`config.mk`:
```
export PLATFORM = ihp-sg13g2
export DESIGN_NAME = framebuffer_arbiter_flat
export DESIGN_NICKNAME = d
export VERILOG_FILES = /design/src/rtl/framebuffer_arbiter_if.sv /design/src/rtl/framebuffer_arbiter.sv /design/src/flat_wrapper.sv
export SDC_FILE = /design/constraint.sdc
export NUM_CORES = 1
export LEC_CHECK = 0
export BUFFER_PORTS_ARGS = -buffer_cell sg13g2_buf_2
export CAP_MARGIN = 20
export CORE_AREA = 24 24 218 221
export CTS_CLUSTER_SIZE = 4
export DETAILED_ROUTE_END_ITERATION = 8
export DIE_AREA = 0 0 242 245
export PLACE_DENSITY = 0.67
export RECOVER_POWER = 25
export SKIP_LAST_GASP = 1
export SLEW_MARGIN = 20
export SYNTH_ARGS = -nofsm -noshare
export SYNTH_HDL_FRONTEND = slang
export SYNTH_SLANG_ARGS = --single-unit
```
`constraint.sdc`:
```
create_clock -name clk_in -period 1.1 [get_ports clk_in]
set_input_delay 0.22 -clock clk_in [delete_from_list [all_inputs] [get_ports clk_in]]
set_output_delay 0.22 -clock clk_in [all_outputs]
set_load 0.01 [all_outputs]
```
`src/rtl/framebuffer_arbiter_if.sv`:
```
// Signal bundle between the arbiter and its three neighbours: scan reader, host writer and pixel RAM.
// The slave modport is the arbiter's view; master is the surrounding logic.
interface framebuffer_arbiter_if #(
  parameter int DATA_WIDTH = 36
);
  logic                  scan_rd_en;
  logic [3:0]            scan_row;
  logic [5:0]            scan_col;
  logic [DATA_WIDTH-1:0] scan_data;
  logic                  scan_data_valid;
  logic                  frame_start;
  logic                  wr_valid;
  logic                  wr_ready;
  logic [3:0]            wr_row;
  logic [5:0]            wr_col;
  logic [DATA_WIDTH-1:0] wr_data;
  logic                  swap_req;
  logic                  swap_busy;
  logic                  swap_done;
  logic                  display_bank;
  logic [10:0]           ram_addr;
  logic                  ram_we;
  logic [DATA_WIDTH-1:0] ram_wdata;
  logic [DATA_WIDTH-1:0] ram_rdata;

  modport slave (
    input  scan_rd_en, scan_row, scan_col, frame_start,
    input  wr_valid, wr_row, wr_col, wr_data, swap_req, ram_rdata,
    output scan_data, scan_data_valid, wr_ready, swap_busy, swap_done,
    output display_bank, ram_addr, ram_we, ram_wdata
  );

  modport master (
    output scan_rd_en, scan_row, scan_col, frame_start,
    output wr_valid, wr_row, wr_col, wr_data, swap_req, ram_rdata,
    input  scan_data, scan_data_valid, wr_ready, swap_busy, swap_done,
    input  display_bank, ram_addr, ram_we, ram_wdata
  );
endinterface

```
`src/rtl/framebuffer_arbiter.sv`:
```
// Single-port pixel RAM arbiter: scan reads win, host writes drain from a FIFO on idle cycles,
// and display/draw bank swaps wait for a frame boundary with an empty FIFO.
module framebuffer_arbiter #(
  parameter int FIFO_DEPTH = 4,
  parameter int DATA_WIDTH = 36
) (
  input logic                  clk_in,
  input logic                  reset,
  framebuffer_arbiter_if.slave bus
);
  localparam int PTR_W = $clog2(FIFO_DEPTH);
  localparam int CNT_W = PTR_W + 1;
  localparam int ENT_W = DATA_WIDTH + 10;

  typedef enum logic {RUN, PENDING} state_e;

  state_e                 state_q, state_d;
  logic                   display_bank_q, display_bank_d;
  logic                   swap_done_q, swap_done_d;
  logic                   scan_data_valid_q, scan_data_valid_d;
  logic [CNT_W-1:0]       count_q, count_d;
  logic [PTR_W-1:0]       rd_ptr_q, rd_ptr_d;
  logic [PTR_W-1:0]       wr_ptr_q, wr_ptr_d;
  logic [ENT_W-1:0]       mem_q [FIFO_DEPTH];
  logic [ENT_W-1:0]       mem_d [FIFO_DEPTH];
  logic [ENT_W-1:0]       head;
  logic                   wr_ready;
  logic                   push;
  logic                   pop;

  assign head     = mem_q[rd_ptr_q];
  assign wr_ready = !reset && (count_q < CNT_W'(FIFO_DEPTH)) && (state_q == RUN);
  assign push     = bus.wr_valid && wr_ready;
  assign pop      = !reset && !bus.scan_rd_en && (count_q != '0);

  assign bus.wr_ready        = wr_ready;
  assign bus.scan_data       = bus.ram_rdata;
  assign bus.scan_data_valid = scan_data_valid_q;
  assign bus.swap_busy       = (state_q == PENDING);
  assign bus.swap_done       = swap_done_q;
  assign bus.display_bank    = display_bank_q;

  // RAM port grant: scan first, then the FIFO head into the draw bank
  always_comb begin
    bus.ram_addr  = '0;
    bus.ram_we    = 1'b0;
    bus.ram_wdata = '0;
    if (bus.scan_rd_en) begin
      bus.ram_addr = {display_bank_q, bus.scan_row, bus.scan_col};
    end else if (pop) begin
      bus.ram_we    = 1'b1;
      bus.ram_addr  = {~display_bank_q, head[ENT_W-1 -: 10]};
      bus.ram_wdata = head[DATA_WIDTH-1:0];
    end
  end

  always_comb begin
    mem_d    = mem_q;
    wr_ptr_d = wr_ptr_q;
    rd_ptr_d = rd_ptr_q;
    count_d  = count_q;
    if (push) begin
      mem_d[wr_ptr_q] = {bus.wr_row, bus.wr_col, bus.wr_data};
      wr_ptr_d        = wr_ptr_q + 1'b1;
    end
    if (pop) begin
      rd_ptr_d = rd_ptr_q + 1'b1;
    end
    case ({push, pop})
      2'b10:   count_d = count_q + 1'b1;
      2'b01:   count_d = count_q - 1'b1;
      default: count_d = count_q;
    endcase
  end

  // The swap looks at the registered count, so a pop in the frame_start cycle does not qualify
  always_comb begin
    state_d           = state_q;
    display_bank_d    = display_bank_q;
    swap_done_d       = 1'b0;
    scan_data_valid_d = bus.scan_rd_en;
    case (state_q)
      RUN: begin
        if (bus.swap_req) state_d = PENDING;
      end
      PENDING: begin
        if (bus.frame_start && (count_q == '0)) begin
          display_bank_d = ~display_bank_q;
          swap_done_d    = 1'b1;
          state_d        = RUN;
        end
      end
    endcase
  end

  always_ff @(posedge clk_in) begin
    if (reset) begin
      state_q           <= RUN;
      display_bank_q    <= 1'b0;
      swap_done_q       <= 1'b0;
      scan_data_valid_q <= 1'b0;
      count_q           <= '0;
      rd_ptr_q          <= '0;
      wr_ptr_q          <= '0;
    end else begin
      state_q           <= state_d;
      display_bank_q    <= display_bank_d;
      swap_done_q       <= swap_done_d;
      scan_data_valid_q <= scan_data_valid_d;
      count_q           <= count_d;
      rd_ptr_q          <= rd_ptr_d;
      wr_ptr_q          <= wr_ptr_d;
    end
  end

  always_ff @(posedge clk_in) begin
    mem_q <= mem_d;
  end
endmodule

```
`src/flat_wrapper.sv`:
```
// flat-port wrapper written by rule: the top's interface ports become plain ports
module framebuffer_arbiter_flat 
#(
  parameter int FIFO_DEPTH = 4,
  parameter int DATA_WIDTH = 36
)
  (clk_in, reset, bus_scan_rd_en, bus_scan_row, bus_scan_col, bus_frame_start, bus_wr_valid, bus_wr_row, bus_wr_col, bus_wr_data, bus_swap_req, bus_ram_rdata, bus_scan_data, bus_scan_data_valid, bus_wr_ready, bus_swap_busy, bus_swap_done, bus_display_bank, bus_ram_addr, bus_ram_we, bus_ram_wdata);
  framebuffer_arbiter_if #(.DATA_WIDTH(DATA_WIDTH)) bus_i ();
  input logic clk_in;
  input logic reset;
  input wire logic [$bits(bus_i.scan_rd_en)-1:0] bus_scan_rd_en;
  input wire logic [$bits(bus_i.scan_row)-1:0] bus_scan_row;
  input wire logic [$bits(bus_i.scan_col)-1:0] bus_scan_col;
  input wire logic [$bits(bus_i.frame_start)-1:0] bus_frame_start;
  input wire logic [$bits(bus_i.wr_valid)-1:0] bus_wr_valid;
  input wire logic [$bits(bus_i.wr_row)-1:0] bus_wr_row;
  input wire logic [$bits(bus_i.wr_col)-1:0] bus_wr_col;
  input wire logic [$bits(bus_i.wr_data)-1:0] bus_wr_data;
  input wire logic [$bits(bus_i.swap_req)-1:0] bus_swap_req;
  input wire logic [$bits(bus_i.ram_rdata)-1:0] bus_ram_rdata;
  output wire logic [$bits(bus_i.scan_data)-1:0] bus_scan_data;
  output wire logic [$bits(bus_i.scan_data_valid)-1:0] bus_scan_data_valid;
  output wire logic [$bits(bus_i.wr_ready)-1:0] bus_wr_ready;
  output wire logic [$bits(bus_i.swap_busy)-1:0] bus_swap_busy;
  output wire logic [$bits(bus_i.swap_done)-1:0] bus_swap_done;
  output wire logic [$bits(bus_i.display_bank)-1:0] bus_display_bank;
  output wire logic [$bits(bus_i.ram_addr)-1:0] bus_ram_addr;
  output wire logic [$bits(bus_i.ram_we)-1:0] bus_ram_we;
  output wire logic [$bits(bus_i.ram_wdata)-1:0] bus_ram_wdata;
  assign bus_i.scan_rd_en = bus_scan_rd_en;
  assign bus_i.scan_row = bus_scan_row;
  assign bus_i.scan_col = bus_scan_col;
  assign bus_i.frame_start = bus_frame_start;
  assign bus_i.wr_valid = bus_wr_valid;
  assign bus_i.wr_row = bus_wr_row;
  assign bus_i.wr_col = bus_wr_col;
  assign bus_i.wr_data = bus_wr_data;
  assign bus_i.swap_req = bus_swap_req;
  assign bus_i.ram_rdata = bus_ram_rdata;
  assign bus_scan_data = bus_i.scan_data;
  assign bus_scan_data_valid = bus_i.scan_data_valid;
  assign bus_wr_ready = bus_i.wr_ready;
  assign bus_swap_busy = bus_i.swap_busy;
  assign bus_swap_done = bus_i.swap_done;
  assign bus_display_bank = bus_i.display_bank;
  assign bus_ram_addr = bus_i.ram_addr;
  assign bus_ram_we = bus_i.ram_we;
  assign bus_ram_wdata = bus_i.ram_wdata;
  framebuffer_arbiter #(.FIFO_DEPTH(FIFO_DEPTH), .DATA_WIDTH(DATA_WIDTH)) u_core (.clk_in(clk_in), .reset(reset), .bus(bus_i));
endmodule
```
# [Word-level counts from Yosys, hierarchy flattened]
# Cells that the tools add are included.
[word_totals] reg_bits=195 input_bits=98 output_inout_bits=89
[classes] add_sub_neg=4 order_cmp=4 eq_ne=2 muxes=17 bitwise_logic=4 n_reduce_logical=14
[op_table] operator="bitwise mux 184 bit" count=1
[op_table] operator="two-way mux 46 bit" count=3
[op_table] operator="binary-select mux 46 bit (select 2 bit)" count=1
[op_table] operator="demux 46 bit (select 2 bit)" count=1
[op_table] operator="two-way mux 36 bit" count=2
[op_table] operator="two-way mux 11 bit" count=2
[op_table] operator="logical AND 1 bit" count=7
[op_table] operator=">= comparator 3 bit (second input constant)" count=2
[op_table] operator="NOT 2 -> 3 bit" count=2
[op_table] operator="case mux 3 bit (2 select lines)" count=1
[op_table] operator="two-way mux 1 bit" count=5
[op_table] operator="adder 2 x 1 -> 2 bit (second input constant)" count=2
[op_table] operator="adder 3 x 1 -> 3 bit (second input constant)" count=1
[op_table] operator="zero test 3 bit" count=1
[op_table] operator="< comparator 3 x 1 -> 1 bit (second input constant)" count=1
[op_table] operator="< comparator 3 bit (second input constant)" count=1
[op_table] operator="nonzero test 3 bit" count=1
[op_table] operator="subtractor 3 x 1 -> 3 bit (second input constant)" count=1
[op_table] operator="equality test 2 x 1 -> 1 bit (second input constant)" count=1
[op_table] operator="equality test 2 bit (second input constant)" count=1
[op_table] operator="zero test 1 bit" count=2
[op_table] operator="NOT 1 bit" count=2
[op_table] operator="case mux 1 bit (2 select lines)" count=1
[op_table] operator="AND reduction 2 bit" count=1
[op_table] operator="2 further kinds" count=2

# [Longest topological paths before layout]
# Gate-level depths: netlist of run 1.
[logic_depth] ltp_word=6 mapped_depth=8 depth_no_buf=4

# [Worst setup path after synthesis of run 1]
# OpenSTA, ideal clock, no wires.
[synth_path] kind="reg2out" startpoint="reg u_core.rd_ptr_q[0]" endpoint="out bus_ram_wdata[25]" arrival_time_ps=914 required_ps=880 path_slack_ps=-34 stages_incl_launch_ff=6 path_cell_list="dfrbpq_1 > buf_1 > buf_4 > buf_4 > mux4_1 > and2_1"
[synth_between] elab_chain_cells=6
[synth_rtl] element="start, declared" line="framebuffer_arbiter.sv:22" source="logic [PTR_W-1:0] rd_ptr_q, rd_ptr_d;"
[synth_rtl] element="start signal, assigned" line="framebuffer_arbiter.sv:111" source="rd_ptr_q <= rd_ptr_d;"
[synth_rtl] element="NOT 2 -> 3 bit (implied by the code)" line="framebuffer_arbiter.sv:31" source="assign head = mem_q[rd_ptr_q];"
[synth_rtl] element="binary-select mux 46 bit (select 2 bit)" line="framebuffer_arbiter.sv:31"
[synth_rtl] element="two-way mux 46 bit (implied by the code) (2 in series)" line="framebuffer_arbiter.sv:31"
[synth_rtl] element="two-way mux 36 bit" line="framebuffer_arbiter.sv:50" source="end else if (pop) begin"
[synth_rtl] element="two-way mux 36 bit" line="framebuffer_arbiter.sv:48" source="if (bus.scan_rd_en) begin"
[synth_rtl] element="end, declared" line="flat_wrapper.sv:29" source="output wire logic [$bits(bus_i.ram_wdata)-1:0] bus_ram_wdata;"
# No other way between the ends. The select of a mux whose other input is x is not followed.

# [Worst setup path after layout of run 1]
[layout_path] startpoint="reg u_core.rd_ptr_q[0]" endpoint="out bus_ram_addr[5]"
[layout_between] elab_chain_cells=6
[layout_rtl] element="NOT 2 -> 3 bit (implied by the code)" line="framebuffer_arbiter.sv:31"
[layout_rtl] element="binary-select mux 46 bit (select 2 bit)" line="framebuffer_arbiter.sv:31"
[layout_rtl] element="two-way mux 46 bit (implied by the code) (2 in series)" line="framebuffer_arbiter.sv:31"
[layout_rtl] element="two-way mux 11 bit" line="framebuffer_arbiter.sv:50"
[layout_rtl] element="two-way mux 11 bit" line="framebuffer_arbiter.sv:48"
[layout_rtl] element="end, declared" line="flat_wrapper.sv:27" source="output wire logic [$bits(bus_i.ram_addr)-1:0] bus_ram_addr;"
# No other way between the ends. The select of a mux whose other input is x is not followed.

==> out/results.tsv, run 1 <==
stage	metric	value	unit
run_status	violations	fanout limit, setup timing	
routing	dr_total_vias	5346	
finish	fin_area	22300	um2
pwr	seqPwrFrac	58.0	%
cts	cts_max_path_buffers	3	
synth	synth.area.top_cells	dfrbpq_1 57%, mux2_1 20%, mux4_1 11%	
floorplanning	fp.coreArea	37400	um2
routing	vias_per_cell	5.30	
cts	cts-htree-levels	5	
sta	worst_slack	-0.323	ns
worst_setup_path	worstSetupEndpointType	output port	
floorplanning	die_y	245	um
sta	max_freq	703	MHz
synth	avgSynthCellArea	27.3	um2
grt	grt_max_degree	17	
pwr	p_int	17.1	mW
placement	dp_cells	929	
placement	placed_area	19500	um2
sta	maxSlewViolCount	0	
synth	syn_inst	610	
pwr	ir_drop	10800	uV
worst_setup_path	required	0.88	ns
sta	hold_viol_final	0	
finish	drive_gt1_share	26.9	%
sta	min_period_over_period	129	%
synth	yosysWarnings	1	
sta	holdWs	0.0413	ns
routing	wl_metal3	12700	um
routing	first_iter_violations	210	
pwr	combPwrFrac	10.3	%
grt	grt_pass1_vias	6178	
grt	overflow	0	
pwr	switchingPower	3.26	mW
placement	hpwl	21700	um
synth	synth_common_cells	195 x dfrbpq_1, 187 x mux2_1, 47 x buf_1, 46 x mux4_1, 36 x and2_1	
finish	stdcell_count	1009	
floorplanning	dieWidth	242	um
worst_setup_path	crit_fanout	6	
routing	routed_wl	28700	um
worst_setup_path	slowest_delay	0.23	ns
pwr	switching_share	16.0	%
finish	utilization	59.8	%
sta	skew	0.00585	ns
synth	synth_top_cell_area_share	57.3	%
cts	ctsHoldBuffers	0	
synth	ys_types	30	
pwr	p_leak	1160	nW
cts	cts.sinks	195	
sta	drv_fanout	1	
synth	synthesis.area	16700	um2
routing	dr.pass1.iters	4	
synth	synth-seq-cells	195	
finish	area_delta_synth_final	34.0	%
floorplanning	dieArea	59300	um2
pwr	clkPwrFrac	31.7	%
grt	track_usage	6.47	%
synth	yosysTopAreaCell	dfrbpq_1	
routing	ant_nets	0	
synth	synthFlopType	dfrbpq_1	
cts	path_clk_slew	0.03	ns
run_status	status	finished with violations	
pwr	power_density	913	nW/um2
worst_setup_path	timing_worst_setup_path_type	flop to output port	
sta	rsz0062_at_grt	true	
cts	clk_latency	0.38	ns
cts	cts_buffers	49	
floorplanning	start_util	44.6	%
synth	synth.most_common_cell	dfrbpq_1	
routing	drc	0	
floorplanning	boundaryPins	187	
cts	clockRootBuffer	buf_8	
sta	setup-tns-final	-26.62	ns
grt	grt_first_pass_wirelength	44000	um
worst_setup_path	cpMaxStageDelayCell	mux4_1	
placement	routabilityCongestion	0.510	
job	drv_cap	0	
sta	setup_viol	234	
grt	antenna_found_initial	0	
finish	antenna_cells	0	
finish	fin_nets	1106	
worst_setup_path	cp-start-kind	flop	
routing	wirelength_metal2	15800	um
cts	cts_tree	done	
floorplanning	num_rows	51	
sta	slew_headroom	90.4	%
routing	wl_metal4	224	um
routing	detail_route.wl_per_cell	28.5	um
synth	ys_seq_area_share	57.3	%
sta	worst_slew_pin_slew	0.241	ns
min_path	min_path_type	input pin to flop	
sta	finalWorstPathRequiredPeriod	1.42	ns
floorplanning	nWellTaps	0	
placement	port_buffers	114	
worst_setup_path	arrival	1.20	ns
worst_setup_path	crit_chain	buf_8 > buf_16 > mux4_1 > a22oi_1 > inv_1 > buf_2	
per-layer routing:
layer	vias up	part of all wire [%]	global-route usage [%]
Metal4	0	0.78	0.0938
Metal5	-	0	0
Metal3	44	44	10.6
Metal1	2987	-	-
Metal2	2315	55	15.7
critical path, delay by kind of cell (launching register included):
| kind | cells | cell delay (ns) |
|---|---|---|
| buffers and inverters | 4 | 0.30 |
| multiplexers | 1 | 0.23 |
| AO/OA/AOI/OAI | 1 | 0.09 |
| flip-flops | 1 | 0.20 |
power groups by stage:
| stage | Clock (mW) | Sequential [mW] | Combinational (mW) |
|---|---|---|---|
| 3_3_place_gp | 0 | 11.9 | 1.93 |
| 5_1_grt | 6.86 | 11.9 | 2.30 |
| 3_5_place_dp | 0 | 11.9 | 1.95 |
| 4_1_cts | 6.56 | 11.8 | 2.05 |
| 2_1_floorplan | 0 | 11.7 | 1.51 |
| 6_report | 6.46 | 11.8 | 2.11 |
area by class of cell:
| class | instances | area, um2 |
|---|---|---|
| fill | 1769 | 15000 |
| timing repair buffer | 232 | 3720 |
| multi-input combinational | 322 | 6050 |
| clock inverter | 3 | 16.3 |
| inverter | 13 | 70.8 |
| sequential | 195 | 9560 |
| clock buffer | 49 | 1500 |
| tie | 195 | 1420 |
state kept, by name (all words and copies together) (netlist names):
name                        count
u_core.bus.display_bank         1
u_core.bus.scan_data_valid      1
u_core.bus.swap_busy            1
u_core.bus.swap_done            1
u_core.count_q                  3
u_core.mem_q                  184
u_core.rd_ptr_q                 2
u_core.wr_ptr_q                 2
final timing paths:
| check | from | to | slack [ns] | depth (start not counted) |
|---|---|---|---|---|
| worst max-delay path | u_core.rd_ptr_q[0] | bus_ram_addr[5] | -0.32 | 6 |
| worst min-delay path | bus_swap_req | u_core.bus.swap_busy | 0.04 | 3 |
| worst max register to register | u_core.count_q[2] | u_core.mem_q[172] | -0.11 | 7 |
| worst min register to register | u_core.mem_q[113] | u_core.mem_q[113] | 0.31 | 1 |
layout by cell type (no fill, tap or decap), drive strengths merged, types with 5 or more instances in the layout:
cell type  instances
mux4              46
and2              36
a22oi             10
tiehi            195
dfrbpq           195
inv               16
mux2             187
nor2              11
buf              281
nor3               5
through the flow:
stage / setup WS, ns / total power, mW
2_1_floorplan: 0.0270 / 13.3
3_3_place_gp: -0.159 / 13.8
3_5_place_dp: -0.187 / 13.9
4_1_cts: -0.369 / 20.5
5_1_grt: -0.420 / 21.1
6_report: -0.323 / 20.4
cells by family after synthesis:
| kind of cell | synth area share (%) |
|---|---|
| flops | 57.3 |
| xor+xnor | 0.348 |
| mux | 30.9 |
| buf+inv | 6.64 |
| simple gates | 3.74 |
| compound gates | 1.05 |
| other cells | 0.0435 |
repair_timing:
item	CTS	global route
setup buffers	14	16
pin swaps	11	8
setup endpoints to repair	189	233
gates cloned	0	0
gates resized for setup	73	35
No activity file was read; power rests on OpenSTA's default activity.
==> inputs of run 2 (changes only) <==
- PLACE_DENSITY: 0.67 -> 0.7
- SLEW_MARGIN: 20 -> default
==> out/results.tsv, run 2 (synthesis gave the netlist of run 1 again) <==
stage	metric	value	unit
placement	hpwl	21300	um
routing	detail_route.wl_per_cell	28.3	um
finish	utilization	60.9	%
pwr	p_leak	1140	nW
routing	dr.pass1.iters	4	
worst_setup_path	slowest_delay	0.19	ns
min_path	min_delay_path_depth	2	
finish	layout_common_cells	195 x tiehi, 191 x dfrbpq_1, 187 x mux2_1	
pwr	ir_drop	13900	uV
job	drv_cap	0	
worst_setup_path	required	0.88	ns
finish	multi_input_area	6050	um2
routing	drc	0	
pwr	power_density	897	nW/um2
finish	drive_gt1_share	25.9	%
cts	cts-htree-levels	5	
sta	holdWs	0.0622	ns
floorplanning	num_rows	51	
finish	area_delta_synth_final	36.6	%
finish	fin_nets	1123	
cts	cts_buffers	49	
placement	placed_area	19400	um2
worst_setup_path	cpMaxStageDelayCell	dfrbpq_2	
floorplanning	nWellTaps	0	
floorplanning	dieArea	59300	um2
worst_setup_path	crit_family	buffers and inverters	
floorplanning	start_util	44.6	%
cts	clk_latency	0.38	ns
floorplanning	boundaryPins	187	
floorplanning	dieWidth	242	um
sta	worst_slew_pin_slew	0.191	ns
grt	grt_pass1_vias	6239	
routing	first_iter_violations	222	
grt	grt_max_degree	17	
floorplanning	die_y	245	um
sta	worst_slack	-0.358	ns
worst_setup_path	reg2reg_depth	10	
worst_setup_path	crit_fanout	7	
routing	ant_nets	0	
placement	routabilityCongestion	0.510	
sta	min_period_over_period	133	%
finish	antenna_cells	0	
run_status	status	finished with violations	
grt	overflow	0	
sta	hold_viol_final	0	
sta	finalWorstPathRequiredPeriod	1.46	ns
worst_setup_path	cp-start-kind	flop	
pwr	power.total	20.4	mW
worst_setup_path	critPathBufInv	4	
worst_setup_path	cp.depth	7	
finish	largest-register	u_core.mem_q	
sta	setup_viol	219	
routing	dr_total_vias	5405	
cts	clockRootBuffer	buf_8	
floorplanning	fp.coreArea	37400	um2
worst_setup_path	crit_chain	nor3_2 > nor3_2 > buf_2 > buf_16 > buf_1 > and2_1 > buf_2	
sta	drv_fanout	1	
sta	skew	0.0237	ns
sta	maxSlewViolCount	0	
routing	vias_per_cell	5.27	
worst_setup_path	rrSetupSlack	-0.19	ns
finish	largest_reg_flops	184	
sta	setup-tns-final	-32.05	ns
cts	path_clk_slew	0.03	ns
finish	top_regs	u_core.mem_q: 184 flops, u_core.count_q: 3 flops	
worst_setup_path	worstSetupEndpointType	output port	
cts	cts_max_path_buffers	3	
min_path	min_path_type	input pin to flop	
routing	routed_wl	29000	um
finish	ff_latch_area	9560	um2
grt	track_usage	6.38	%
finish	final_common_cell	tiehi	
cts	cts.sinks	195	
grt	antenna_found_initial	0	
worst_setup_path	arrival	1.24	ns
worst_setup_path	timing_worst_setup_path_type	flop to output port	
placement	port_buffers	114	
sta	max_freq	686	MHz
sta	slew_headroom	92.4	%
finish	num-fill-cells	1749	
finish	fin_area	22800	um2
run_status	violations	fanout limit, setup timing	
cts	cts_tree	done	
sta	rsz0062_at_grt	true	
grt	grt_first_pass_wirelength	43800	um
run 2: cell count changes in the layout (fill, tap and decap cells not counted), sizes merged:
| cell | delta |
|---|---|
| dlygate4sd3 | +12 |
| buf | +5 |
run 2: per-layer routing:
metal	GRT usage [%]	wire length (um)
Metal5	0	0
Metal4	0.0577	112
Metal3	10.2	12300
Metal2	15.8	16600
run 2: metrics by stage:
stage | setup WS (ns) | cells
2_1_floorplan | 0.0270 | 804
6_report | -0.358 | 1026
3_3_place_gp | -0.140 | 928
4_1_cts | -0.391 | 1003
5_1_grt | -0.515 | 1026
3_5_place_dp | -0.162 | 928
run 2: final timing paths:
kind                     startpoint               end
hold reg to reg    u_core.mem_q[66]  u_core.mem_q[66]
hold / removal      bus_wr_data[17]  u_core.mem_q[63]
setup / recovery  u_core.count_q[1]  bus_ram_wdata[3]
setup reg to reg  u_core.count_q[2]  u_core.mem_q[95]
run 2: final cells by class:
class                   instances  area share (%)
multi-input cells             322            26.6
repair buffers                249            18.2
clock inverters                 3          0.0717
flip-flops and latches        195            42.0
inverters                      13           0.311
tie cells                     195            6.21
clock buffers                  49            6.60
run 2: what timing repair did:
action	CTS	global route
endpoints found under the setup margin	150	236
gates cloned	0	0
gates resized for setup	61	57
hold buffers	1	11
setup buffers	23	18
pin swaps	8	13
endpoints found under the hold margin	1	23
run 2: where the power goes:
group | switching [mW] | internal (mW)
clock | 2.13 | 4.32
combinational | 0.683 | 1.46
sequential | 0.460 | 11.4
total | 3.27 | 17.2
==> inputs of run 3 (changes only) <==
- ABC_AREA: default -> 1
- CAP_MARGIN: 20 -> default
- CORE_AREA: 24 24 218 221 -> 24 24 223 226
- DIE_AREA: 0 0 242 245 -> 0 0 247 250
==> out/results.tsv, run 3 <==
stage	metric	value	unit
finish	largest-register	u_core.mem_q	
worst_setup_path	critPathBufInv	4	
worst_setup_path	crit_family	buffers and inverters	
pwr	ir_drop	19400	uV
sta	slew_headroom	91.5	%
synth	yosysWarnings	1	
min_path	min_path_type	input pin to flop	
finish	antenna_cells	0	
cts	cts.sinks	195	
run_status	violations	fanout limit, setup timing	
finish	drive_gt1_share	22.9	%
routing	routed_wl	35200	um
synth	synthesis.area	17500	um2
worst_setup_path	cpMaxStageDelayCell	dfrbpq_2	
floorplanning	die_y	250	um
sta	rsz0062_at_grt	true	
placement	routabilityCongestion	0.502	
floorplanning	start_util	44.9	%
sta	skew	0.00622	ns
routing	drc	0	
floorplanning	num_rows	52	
pwr	power_density	937	nW/um2
synth	ys_types	21	
sta	finalWorstPathRequiredPeriod	1.47	ns
routing	dr_total_vias	8261	
synth	synthFlopType	dfrbpq_1	
grt	antenna_found_initial	0	
worst_setup_path	arrival	1.25	ns
routing	vias_per_cell	5.32	
routing	first_iter_violations	369	
worst_setup_path	cp-start-kind	flop	
sta	hold_viol_final	0	
floorplanning	nWellTaps	0	
synth	synth_common_cells	253 x o21ai_1, 197 x nand2_1, 195 x dfrbpq_1, 119 x inv_1, 97 x a21oi_1	
synth	synth.area.top_cells	dfrbpq_1 54%, o21ai_1 13%, nand2_1 8.2%	
pwr	power.total	22.0	mW
finish	final_common_cell	o21ai_1	
sta	drv_fanout	1	
synth	synth_top_cell_area_share	54.5	%
worst_setup_path	crit_fanout	8	
floorplanning	fp.coreArea	39100	um2
synth	synth-seq-cells	195	
routing	detail_route.wl_per_cell	22.7	um
worst_setup_path	timing_worst_setup_path_type	flop to output port	
worst_setup_path	required	0.88	ns
synth	yosysTopAreaCell	dfrbpq_1	
sta	worst_slew_pin_slew	0.214	ns
grt	grt_max_degree	17	
cts	clockRootBuffer	buf_8	
synth	syn_inst	1131	
cts	clk_latency	0.38	ns
cts	ctsHoldBuffers	0	
routing	ant_nets	0	
cts	cts_buffers	49	
finish	layout_common_cells	253 x o21ai_1, 196 x nand2_1, 195 x tiehi	
finish	area_delta_synth_final	34.2	%
cts	cts_max_path_buffers	3	
worst_setup_path	rrSetupSlack	-0.11	ns
routing	dr.pass1.iters	4	
synth	synth.most_common_cell	o21ai_1	
cts	cts-htree-levels	5	
cts	cts_tree	done	
floorplanning	dieWidth	247	um
pwr	p_leak	1150	nW
finish	largest_reg_flops	184	
job	drv_cap	0	
placement	hpwl	26100	um
worst_setup_path	slowest_delay	0.21	ns
synth	avgSynthCellArea	15.5	um2
finish	fin_nets	1651	
floorplanning	boundaryPins	187	
grt	overflow	0	
synth	ys_seq_area_share	54.5	%
sta	holdWs	0.0301	ns
floorplanning	dieArea	61800	um2
grt	grt_pass1_vias	8413	
grt	track_usage	7.41	%
worst_setup_path	worstSetupEndpointType	output port	
sta	maxSlewViolCount	0	
worst_setup_path	crit_chain	buf_2 > buf_8 > buf_8 > nand2b_1 > nand3_1 > a21oi_2 > buf_2	
sta	max_freq	682	MHz
cts	path_clk_slew	0.03	ns
sta	worst_slack	-0.366	ns
placement	port_buffers	114	
sta	min_period_over_period	133	%
sta	setup_viol	223	
run_status	status	finished with violations	
grt	grt_first_pass_wirelength	54100	um
finish	top_regs	u_core.mem_q: 184 flops, u_core.count_q: 3 flops	
run 3: report_power, final:
part	internal, mW	switching, mW
Combinational	1.70	1.68
Clock	4.32	2.16
Sequential	11.7	0.482
run 3: worst register-to-register path, stage delays in order (launching register included):
cell      delay (ns)
dfrbpq_2        0.20
buf_8           0.08
nor2_2          0.05
nand3_1         0.08
buf_4           0.10
nor2_2          0.09
nand2_2         0.09
buf_8           0.09
buf_4           0.10
buf_8           0.09
o21ai_1         0.10
run 3: logic make-up after synthesis:
kind of cell           Yosys count  share of synthesized area (%)
other                            1                         0.0414
AO/OA/AOI/OAI                  351                           18.2
AND/OR/NAND/NOR                345                           15.8
buffers and inverters          239                           11.5
flip-flops                     195                           54.5
run 3: per-stage QoR:
| step | util (%) | setup WS (ns) | setup TNS (ns) | area (um2) | instances |
|---|---|---|---|---|---|
| finish | 60.2 | -0.366 | -23.62 | 23500 | 1554 |
| detailed placement | 52.7 | -0.217 | -18.99 | 20600 | 1474 |
| CTS | 59.6 | -0.388 | -25.04 | 23300 | 1550 |
| floorplan | - | 0.0360 | 0 | 18900 | 1325 |
| global placement | 52.7 | -0.115 | -13.22 | 20600 | 1473 |
| global route | 60.2 | -0.464 | -41.34 | 23500 | 1554 |
run 3: layer usage:
layer	up-vias	routed length, um	GRT usage (%)	share of wire, %
Metal5	-	0	0	0
Metal4	0	656	0.0423	1.9
Metal3	123	14400	11.2	41
Metal2	3689	20100	19.4	57
Metal1	4449	-	-	-
run 3: final timing paths:
| kind | startpoint | endpoint | depth (start not counted) |
|---|---|---|---|
| setup reg to reg | u_core.count_q[2] | u_core.mem_q[44] | 10 |
| hold / removal | bus_swap_req | u_core.bus.swap_busy | 3 |
| hold reg to reg | u_core.mem_q[173] | u_core.mem_q[173] | 2 |
| setup / recovery | u_core.rd_ptr_q[0] | bus_ram_wdata[24] | 7 |
run 3: repair_timing:
action                     CTS  global route
pin swaps                   48            38
setup endpoints to repair  188           237
setup buffers               25             4
resized for setup          123            36
run 3: layout make-up:
type,count,area (um2)
Multi-Input combinational cell,696,6150
Inverter,122,691
Clock inverter,3,16.3
Tie cell,195,1420
Timing Repair Buffer,294,4180
Fill cell,2031,15500
Clock buffer,49,1500
Sequential cell,195,9560
